[config.mk]
export PLATFORM = asap7
export DESIGN_NAME = sync_fifo_flex
export DESIGN_NICKNAME = d
export VERILOG_FILES = /design/src/rtl/sync_fifo_flex.sv
export SDC_FILE = /design/constraint.sdc
export NUM_CORES = 1
export LEC_CHECK = 0
export BUFFER_PORTS_ARGS = -buffer_cell BUFx2_ASAP7_75t_R
export CORE_MARGIN = 2.5
export CORE_UTILIZATION = 25
export CORNER = TC
export CTS_BUF_LIST = BUFx4_ASAP7_75t_R BUFx8_ASAP7_75t_R BUFx16f_ASAP7_75t_R
export DETAILED_ROUTE_END_ITERATION = 6
export GPL_TIMING_DRIVEN = 0
export SLEW_MARGIN = 30
export SYNTH_ARGS = -nofsm -noshare
export SYNTH_HDL_FRONTEND = slang
export SYNTH_SLANG_ARGS = --single-unit
[constraint.sdc]
# times in ps, capacitances in fF
create_clock -name clk -period 427 [get_ports clk]
set_clock_uncertainty 20 [all_clocks]
set_input_delay 128.1 -clock clk [delete_from_list [all_inputs] [get_ports clk]]
set_output_delay 128.1 -clock clk [all_outputs]
set_load 1 [all_outputs]
[src/rtl/sync_fifo_flex.sv]
// Single-clock parametrised FIFO with occupancy count, almost flags, sticky error flags and flush.
// Define SYNC_FIFO_FWFT_EN for first-word-fall-through; default is 1-cycle registered read latency.
module sync_fifo_flex #(
    parameter int WIDTH     = 8,
    parameter int DEPTH     = 8,
    parameter int AFULL_TH  = 6,
    parameter int AEMPTY_TH = 1
) (
    input  logic                     clk,
    input  logic                     rstn,
    input  logic                     flush,
    input  logic                     winc,
    input  logic [WIDTH-1:0]         wdata,
    input  logic                     rinc,
    output logic [WIDTH-1:0]         rdata,
    output logic                     wfull,
    output logic                     rempty,
    output logic                     walmost_full,
    output logic                     ralmost_empty,
    output logic [$clog2(DEPTH):0]   count,
    output logic                     overflow,
    output logic                     underflow
);

    localparam int AW = $clog2(DEPTH);

    localparam logic [AW:0] PTR_ONE  = (AW+1)'(1);
    localparam logic [AW:0] DEPTH_C  = (AW+1)'(DEPTH);
    localparam logic [AW:0] AFULL_C  = (AW+1)'(AFULL_TH);
    localparam logic [AW:0] AEMPTY_C = (AW+1)'(AEMPTY_TH);

    logic [WIDTH-1:0] mem [DEPTH];
    logic [AW:0]      waddr;
    logic [AW:0]      raddr;
    logic             wenc;
    logic             renc;

    assign wenc = winc & ~wfull;
    assign renc = rinc & ~rempty;

    assign walmost_full  = (count >= AFULL_C);
    assign ralmost_empty = (count <= AEMPTY_C);

    // Storage array is deliberately left unreset; only written entries are ever read.
    always_ff @(posedge clk) begin
        if (wenc && !flush) begin
            mem[waddr[AW-1:0]] <= wdata;
        end
    end

    always_ff @(posedge clk or negedge rstn) begin
        if (!rstn) begin
            count <= '0;
        end else if (flush) begin
            count <= '0;
        end else begin
            case ({wenc, renc})
                2'b10:   count <= count + PTR_ONE;
                2'b01:   count <= count - PTR_ONE;
                default: count <= count;
            endcase
        end
    end

    always_ff @(posedge clk or negedge rstn) begin
        if (!rstn) begin
            overflow  <= 1'b0;
            underflow <= 1'b0;
        end else if (flush) begin
            overflow  <= 1'b0;
            underflow <= 1'b0;
        end else begin
            if (winc && wfull) begin
                overflow <= 1'b1;
            end
            if (rinc && rempty) begin
                underflow <= 1'b1;
            end
        end
    end

`ifdef SYNC_FIFO_FWFT_EN
    // The output register holds the head word, so the array drains into it
    // whenever it is empty or being popped; count covers both.
    logic ovalid;
    logic ram_empty;
    logic load;

    assign ram_empty = (waddr == raddr);
    assign load      = ~ram_empty & (~ovalid | renc);
    assign wfull     = (count == DEPTH_C);
    assign rempty    = ~ovalid;

    always_ff @(posedge clk or negedge rstn) begin
        if (!rstn) begin
            waddr <= '0;
            raddr <= '0;
        end else if (flush) begin
            waddr <= '0;
            raddr <= '0;
        end else begin
            if (wenc) begin
                waddr <= waddr + PTR_ONE;
            end
            if (load) begin
                raddr <= raddr + PTR_ONE;
            end
        end
    end

    always_ff @(posedge clk or negedge rstn) begin
        if (!rstn) begin
            rdata  <= '0;
            ovalid <= 1'b0;
        end else if (flush) begin
            ovalid <= 1'b0;
        end else if (load) begin
            rdata  <= mem[raddr[AW-1:0]];
            ovalid <= 1'b1;
        end else if (renc) begin
            ovalid <= 1'b0;
        end
    end
`else
    // The extra wrap bit distinguishes full from empty when the indices match.
    assign wfull  = (waddr[AW] != raddr[AW]) && (waddr[AW-1:0] == raddr[AW-1:0]);
    assign rempty = (waddr == raddr);

    always_ff @(posedge clk or negedge rstn) begin
        if (!rstn) begin
            waddr <= '0;
            raddr <= '0;
        end else if (flush) begin
            waddr <= '0;
            raddr <= '0;
        end else begin
            if (wenc) begin
                waddr <= waddr + PTR_ONE;
            end
            if (renc) begin
                raddr <= raddr + PTR_ONE;
            end
        end
    end

    always_ff @(posedge clk or negedge rstn) begin
        if (!rstn) begin
            rdata <= '0;
        end else if (renc && !flush) begin
            rdata <= mem[raddr[AW-1:0]];
        end
    end
`endif

endmodule

==> impl_summary.md, run 1 <==
Drt
The violation count after the first detailed-route iteration is 75. After detailed routing, the wire length on M2 is 628 µm. The highest metal layer used by the detailed router is M5. The count of nets left with antenna violations once routing finished came out at 0. After detailed routing, the average wire length per cell comes to 2.03 µm. Summed over all nets, wire length on M4 after detailed routing comes to 117 µm.

The total via count in the routed design is 4,301. For this block, the routed nets add up to 1380 µm of wire. The routed design uses 612 µm of M3 wire. Using the TritonRoute via totals, the vias-per-cell ratio works out to 6.32. The DRC violations left is 0.

The pre-antenna-repair detailed-routing pass consisted of 2 iterations.

Power
Of the total power, the clock network draws 0.198. For this design the static power due to leakage is 64.1 nW. The analysis attributes to net switching a power of 0.000242 W. The maximum VDD drop is 2.70 mV. In this run the power density over the cells is 9990 nW/µm². The register share of total power is 0.475. The share of power burned in combinational logic is 0.327. The switching part of the total power is 0.324. The design draws 0.000747 W. The internal power of the cells totals 0.000505 W.

STA
At the pin with the least slew margin, the transition time is 101 ps. Setup repair after global routing left no endpoint under its margin. The worst path in the final design needs a cycle of 417 ps, including I/O delays and setup.

Timing would allow up to 2400 MHz. Adding up every negative setup slack in the final design gives 0 ps. Setup violations remaining at the end of the flow were counted as 0. The final period utilization is 0.977. The count of final hold-check violations is 0. Final hold analysis gives a worst-case slack of 36.5 ps. The worst pin sits at a relative slew slack of 0.683. The number of slew-limit violations in the final report is 0.

Logic synthesis
In the synthesized netlist, the number of instances is 493. By count the netlist is led by 70 x NAND2x1_ASAP7_75t_R, 64 x DFFHQNx1_ASAP7_75t_R, 54 x INVx1_ASAP7_75t_R, 37 x AO21x1_ASAP7_75t_R, 34 x NOR2x1_ASAP7_75t_R. For this run, the number of Yosys warnings is 1.

The number of different library cells used by synthesis comes to 43. Yosys attributes the largest share of cell area to DFFHQNx1_ASAP7_75t_R 28%, DFFASRHQNx1_ASAP7_75t_R 13%, NAND2x1_ASAP7_75t_R 9.3%. Of the post-synthesis cell area, the dominant cell type holds 0.282. The most used flip-flop cell after synthesis is DFFHQNx1_ASAP7_75t_R.

Each instance of the synthesized netlist takes up on average 0.134 µm². The leading area contributor after synthesis is DFFHQNx1_ASAP7_75t_R. The portion of the post-synthesis area used by sequential elements is 0.408.

The netlist area before placement is 66.2 µm². In this run, synthesis produced a sequential element count of 86. The async set-or-reset flop fraction in the synthesized netlist is 0.256. Yosys instantiated no cell more often than NAND2x1_ASAP7_75t_R.

Worst setup path
The worst setup path is captured at an output pin. The worst endpoint data arrival time is 269 ps. In this run the worst path has a maximum fanout of 8. At the worst endpoint, the required time is 279 ps.

The startpoint kind of the worst setup timing path is a flip-flop. The critical path start-end classification is flip-flop to output pin.

Floorplanning
The initial cell density of the core is 0.256. The number of rows created at floorplan is 59. The die covers 452 µm². The height of the die is 21.3 µm.

The region available for standard cell placement spans 258 µm². For this design the top-level I/O count stands at 31. The die is 21.3 µm wide.

Clock tree
The clock drives 86 sinks. For this design, the CTS-stage hold fixing added 0 buffers. The clock insertion delay at the later pin of the skew report is 67 ps.

The maximum buffer depth of the clock tree is 2. The clock transition at the registers of the reported paths is 29 ps. TritonCTS built the clock tree. Clock tree synthesis inserted a total of 9 buffers. The H-tree level count is 3.

The root buffer cell is BUFx4_ASAP7_75t_R.

Global route
The remaining global-route overflow is 0. Entering global routing, the biggest net connects 23 pins. In the global route stage, overall resource usage came out at 0.0367. The first global-routing pass estimated 2100 µm of wire. The number of global-route vias before repair was 3,823.

Run
The tool flagged a number of max-cap violations equal to 0.

Layout
In the final layout, flip-flops and latches occupy 27.0 µm². The area growth from synthesis to layout is 13.0%. For this run, the post-layout net count is 571.

The combined area of the multi-input logic cells is 31.7 µm². The antenna cell count is 0. The layout has 1,210 filler cells.

The area of all placed cells without fillers is 74.8 µm². Of the cells placed in the final design, the portion with a size suffix greater than 1 is 0.336.

Outcome
The flow ran to the end, and the final reports show no timing, DRC or antenna violations.

Placement
Routability-driven placement finished with a final weighted congestion of 0.523. The half-perimeter wire length of the detailed placement result is 993 µm. The count of buffers inserted at the top-level ports is 27. After detailed placement, the total cell area comes to 72.5 µm².

Hold path
The class of the most critical hold timing path is flip-flop to flip-flop.
==> final timing paths <==
check | endpoint | slack, ps | start | cells past startpoint
max in group asynchronous | rdata[3]$_DFFE_PN0P_ | 308 | rstn | 1
min in group asynchronous | rdata[0]$_DFFE_PN0P_ | 50 | rstn | 1
hold / removal | rdata[4]$_DFFE_PN0P_ | 37 | rdata[4]$_DFFE_PN0P_ | 1
hold reg to reg | rdata[4]$_DFFE_PN0P_ | 37 | rdata[4]$_DFFE_PN0P_ | 1
setup reg to reg | mem[1][6]$_DFFE_PP_ | 86 | waddr[3]$_DFFE_PN0P_ | 8
setup / recovery | rempty | 10 | raddr[3]$_DFFE_PN0P_ | 4
==> kinds of logic (layout without fill, tap and decap cells) <==
group           count (synthesis)  count (layout)  synth area share
simple gates                  167             167             0.230
compound gates                130             130             0.213
buf+inv                        94             143             0.112
flops                          86              86             0.408
xor+xnor                       15              15            0.0368
other cells                     1              22          0.000661
==> placed cells by master, fill, tap and decap left out, drive strengths merged, types with 5 or more instances in the layout <==
cell / count
AOI21: 17
DFFASRHQN: 22
BUF: 81
INV: 60
AND2: 8
NOR2: 34
XNOR2: 9
OA21: 33
AO21: 37
DFFHQN: 64
OR4: 9
NAND2: 70
TIEHI: 22
OA211: 33
OR3: 24
AND4: 5
AND3: 11
XOR2: 6
==> worst max-delay path, cell delays in order, from the launching register on <==
cell and delay [ps]:
DFFASRHQNx1_ASAP7_75t_R 75, XOR2x2_ASAP7_75t_R 38, OR4x2_ASAP7_75t_R 54, INVx5_ASAP7_75t_R 15, BUFx2_ASAP7_75t_R 21
==> power by group through the flow <==
stage / registers (W) / clock network, W / logic [W]
floorplan: 0.000361 / 0 / 0.000201
global placement: 0.000366 / 0 / 0.000245
detailed placement: 0.000365 / 0 / 0.000246
CTS: 0.000356 / 0.000150 / 0.000250
global route: 0.000359 / 0.000157 / 0.000260
finish: 0.000355 / 0.000148 / 0.000244
==> sequential cells by signal (all words and copies together), names as in the netlist <==
signal	count
waddr	4
count	4
raddr	4
overflow	1
rdata	8
underflow	1
mem	64
==> layer usage <==
metal	up-vias	global-route usage
M6	0	0
M2	2367	0.0889
M1	1738	-
M5	0	0.00697
M7	-	0
M4	17	0.0162
M3	179	0.0668
==> final cells by class <==
cell class                 instances  share of cell area
clock buffer                      10              0.0146
tap                              118              0.0460
tie                               22              0.0129
timing repair buffer              37              0.0380
multi-input combinational        312               0.424
inverter                          56              0.0343
sequential                        86               0.361
clock inverter                     6              0.0135
buffer                            34              0.0558
==> through the flow <==
step / setup slack, ps / utilization / cells
3_5_place_dp: 35.2 / 0.281 / 659
3_3_place_gp: 34.6 / 0.281 / 659
2_1_floorplan: 59.4 / - / 514
6_report: 9.83 / 0.290 / 681
5_1_grt: 0.121 / 0.290 / 681
4_1_cts: 0.560 / 0.292 / 684
==> what timing repair did <==
action / 4_1_cts / 5_1_grt
endpoints found under the hold margin: 0 / 0
setup buffers: 9 / 1
setup endpoints to repair: 2 / 2
pin swaps: 1 / 3
resized for setup: 1 / 0
(Power assumes the default switching activity.)
==> run 2, diff against run 1 <==
- CAP_MARGIN: unset -> 20
- CORE_UTILIZATION: 25 -> 61
- PLACE_DENSITY: unset -> 0.82
==> run 2 against run 1 <==
Cell area down 1.3%. Clock power down 5%. Sequential share of layout area up 0.46 points. Global-route usage up 2.7 points. Largest power group unchanged. Worst hold slack worse by 0.43 ps. Combinational power up 2%. Non-clock buffer count up 5. Fmax down 0.40%. Critical path depth up 1.
==> impl_summary.md, run 2 (synthesized netlist as in run 1, its figures left out) <==
STA
The actual transition at the worst max-transition pin is 94.6 ps (-6.72 ps). Setup repair after global routing left no endpoint under its margin. The worst hold slack after final layout is 36.1 ps (-0.430 ps). The final period utilization was 0.981 (+0.00396). The setup-violating endpoint count in the final report is 0 (unchanged).

The post-layout minimum cycle time is 419 ps (+1.69 ps). The maximum operating frequency is 2390 MHz (-0.40%). The number of slew-limit violations in the final report is 0 (unchanged).

The count of final hold-check violations was 0 (unchanged). The sum of negative setup slack was 0 ps (unchanged). The relative max-transition margin is 0.704 (+0.0210).

Worst setup path
The critical path required time is 279 ps (about the same). The delay of the slowest cell on the worst path is 75 ps (about the same). Walking the worst path, the cells encountered are XNOR2x2 -> OR4x1 -> BUFx6f -> INVx5 -> BUFx3. The worst-path maximum fanout is 3 (-5).

The setup path with the least slack is of type flip-flop to output pin. The worst endpoint data arrival time was 271 ps (+2 ps). The count of buffering cells on the critical path with inverters included is 3 (+1).

The type of element capturing the critical path is an output pin. On the critical path, the stage with the largest delay is an instance of DFFASRHQNx1_ASAP7_75t_R. The kind of cell with the highest combined delay along the critical path is flip-flops. The startpoint kind of the worst setup timing path is a flip-flop.

Drt
The first-pass iteration count of the detailed router is 4 (+2). The number of nets with antenna violations after detailed routing is 0 (unchanged). The total via count in the routed design is 4,477 (+4.1%). The detail-routed net length per standard cell is 2.00 µm (-1.6%). The total M3 wirelength after detailed routing came to 591 µm (-3.4%). The aggregate routed wire length is 1280 µm (-7.2%). The M2 routed wirelength after detailed routing is 523 µm (-17%).

The DRC violations left was 0 (unchanged). The violation count after the first detailed-route iteration is 134 (+79%). The via count normalized by instance count is 6.97 (+10%).

The total M4 wirelength after detailed routing is 141 µm (+21%).

Global route
The number of global-route vias before repair is 3,901 (+2.0%). The largest net degree at the start of global routing is 23 (unchanged). The wire length of the first global-routing pass was 2000 µm (-4.8%). The remaining global-route overflow is 0 (unchanged). The global-route usage over all layers was 0.0635 (+0.0268).

Clock tree
The number of buffers created by CTS is 9 (unchanged). The clock transition at the registers of the reported paths came to 29 ps (about the same). The H-tree level count is 3 (unchanged). The tree is rooted in a BUFx4_ASAP7_75t_R. The clock tree from TritonCTS is done. The clock insertion delay at the later pin of the skew report is 65 ps (-2 ps).

The maximum buffer depth of the clock tree came to 2 (unchanged). The clock net sink count was 86 (unchanged).

Layout
In the layout the commonest cells are 70 x NAND2x1_ASAP7_75t_R, 64 x DFFHQNx1_ASAP7_75t_R, 54 x INVx1_ASAP7_75t_R. The library cell used most frequently in the layout, excluding fill and tap cells, is NAND2x1_ASAP7_75t_R. The antenna cell count is 0 (unchanged).

The final instance count without filler cells is 642 (-5.7%). The layout overhead on the synthesized area is 11.6%. The area of all placed cells without fillers is 73.8 µm² (-1.3%). The share of final-layout standard cells stronger than drive strength 1 is 0.342 (+0.00585). The total of fill cells in the finished design came to 565 (-53%).

The flip-flop count of the largest register after layout came to 64 (unchanged). The final-stage net count came to 576 (+0.88%).

Placement
The count of buffers inserted at the top-level ports is 27 (unchanged). The final RePlAce weighted congestion is 0.580 (+11%). The half-perimeter wire length of the detailed placement result is 932 µm (-6.2%).

The post-detailed-placement cell area is 71.2 µm² (-1.8%). The number of placed cells counting well taps is 615 (-6.7%).

Floorplanning
The initial cell density of the core was 0.639 (+0.383). The overall die area came to 238 µm² (-47%). The area of the core region was 104 µm² (-60%).

The number of rows created at floorplan was 37 (-37%). The I/O pin count came to 31 (unchanged). The height of the die is 15.4 µm (-28%).

The die width came to 15.4 µm (-28%).

Outcome
The flow ran to the end, and the final reports show no timing, DRC or antenna violations.

Power
The maximum VDD drop is 4.71 mV (+75%). The power per cell area is 10,100 nW/µm² (+0.96%). The leakage component of the power was 65.1 nW (+1.6%).

Run
The number of maximum-capacitance constraint violations came to 0 (unchanged).

Hold path
The class of the most critical hold timing path is flip-flop to flip-flop.
[run 2: metal layers]
| layer | global-route usage | share of wire |
|---|---|---|
| M7 | 0 | 0 |
| M6 | 0 | 0 |
| M4 | 0.0193 | 0.11 |
| M5 | 0.0181 | 0.020 |
| M3 | 0.117 | 0.46 |
| M2 | 0.155 | 0.41 |
[run 2: timing repair]
action                                  in CTS  in global routing
setup buffers                                8                  4
endpoints found under the setup margin       2                  2
hold buffers                                 0                  0
pin swaps                                    2                  2
gates resized for setup                      2                  0
hold endpoints to repair                     0                  0
[run 2: cell type report]
cell class	count	area, µm²	share of cell area
multi-input cells	312	31.7	0.429
tie cells	22	0.962	0.0130
clock buffers	11	1.20	0.0162
well taps	74	2.16	0.0292
clock inverters	5	0.612	0.00829
plain buffers	37	4.61	0.0624
flip-flops and latches	86	27.0	0.366
inverters	56	2.57	0.0347
repair buffers	39	3.03	0.0411
[run 2: per-stage QoR]
stage	setup WS [ps]	utilization	power, W
2_1_floorplan	59.4	-	0.000562
3_3_place_gp	39.3	0.688	0.000605
3_5_place_dp	38.9	0.688	0.000609
4_1_cts	1.97	0.712	0.000746
5_1_grt	1.13	0.713	0.000770
6_report	8.14	0.713	0.000745
[run 2: worst paths after layout]
path	start	to	slack, ps	cells past startpoint
setup / recovery	raddr[3]$_DFFE_PN0P_	wfull	8	5
hold / removal	rdata[3]$_DFFE_PN0P_	rdata[3]$_DFFE_PN0P_	36	1
setup reg to reg	raddr[3]$_DFFE_PN0P_	mem[0][5]$_DFFE_PP_	77	9
hold reg to reg	rdata[3]$_DFFE_PN0P_	rdata[3]$_DFFE_PN0P_	36	1
max in group asynchronous	rstn	raddr[2]$_DFFE_PN0P_	309	1
min in group asynchronous	rstn	overflow$_DFFE_PN0P_	50	1
[run 2: power by group]
part	leakage [nW]	switching, W	internal, W
sequential	17.9	0.0000440	0.000312
clock	1.88	0.0000847	0.0000553
combinational	45.3	0.000108	0.000141
total	65.1	0.000236	0.000508
[run 2: worst register-to-register path, stage by stage (launching register included)]
cell	delay, ps
DFFASRHQNx1_ASAP7_75t_R	75
XNOR2x2_ASAP7_75t_R	46
OR4x1_ASAP7_75t_R	42
BUFx6f_ASAP7_75t_R	22
BUFx3_ASAP7_75t_R	23
AND4x1_ASAP7_75t_R	23
BUFx3_ASAP7_75t_R	28
BUFx4f_ASAP7_75t_R	32
NOR2x1_ASAP7_75t_R	13
AO21x1_ASAP7_75t_R	16
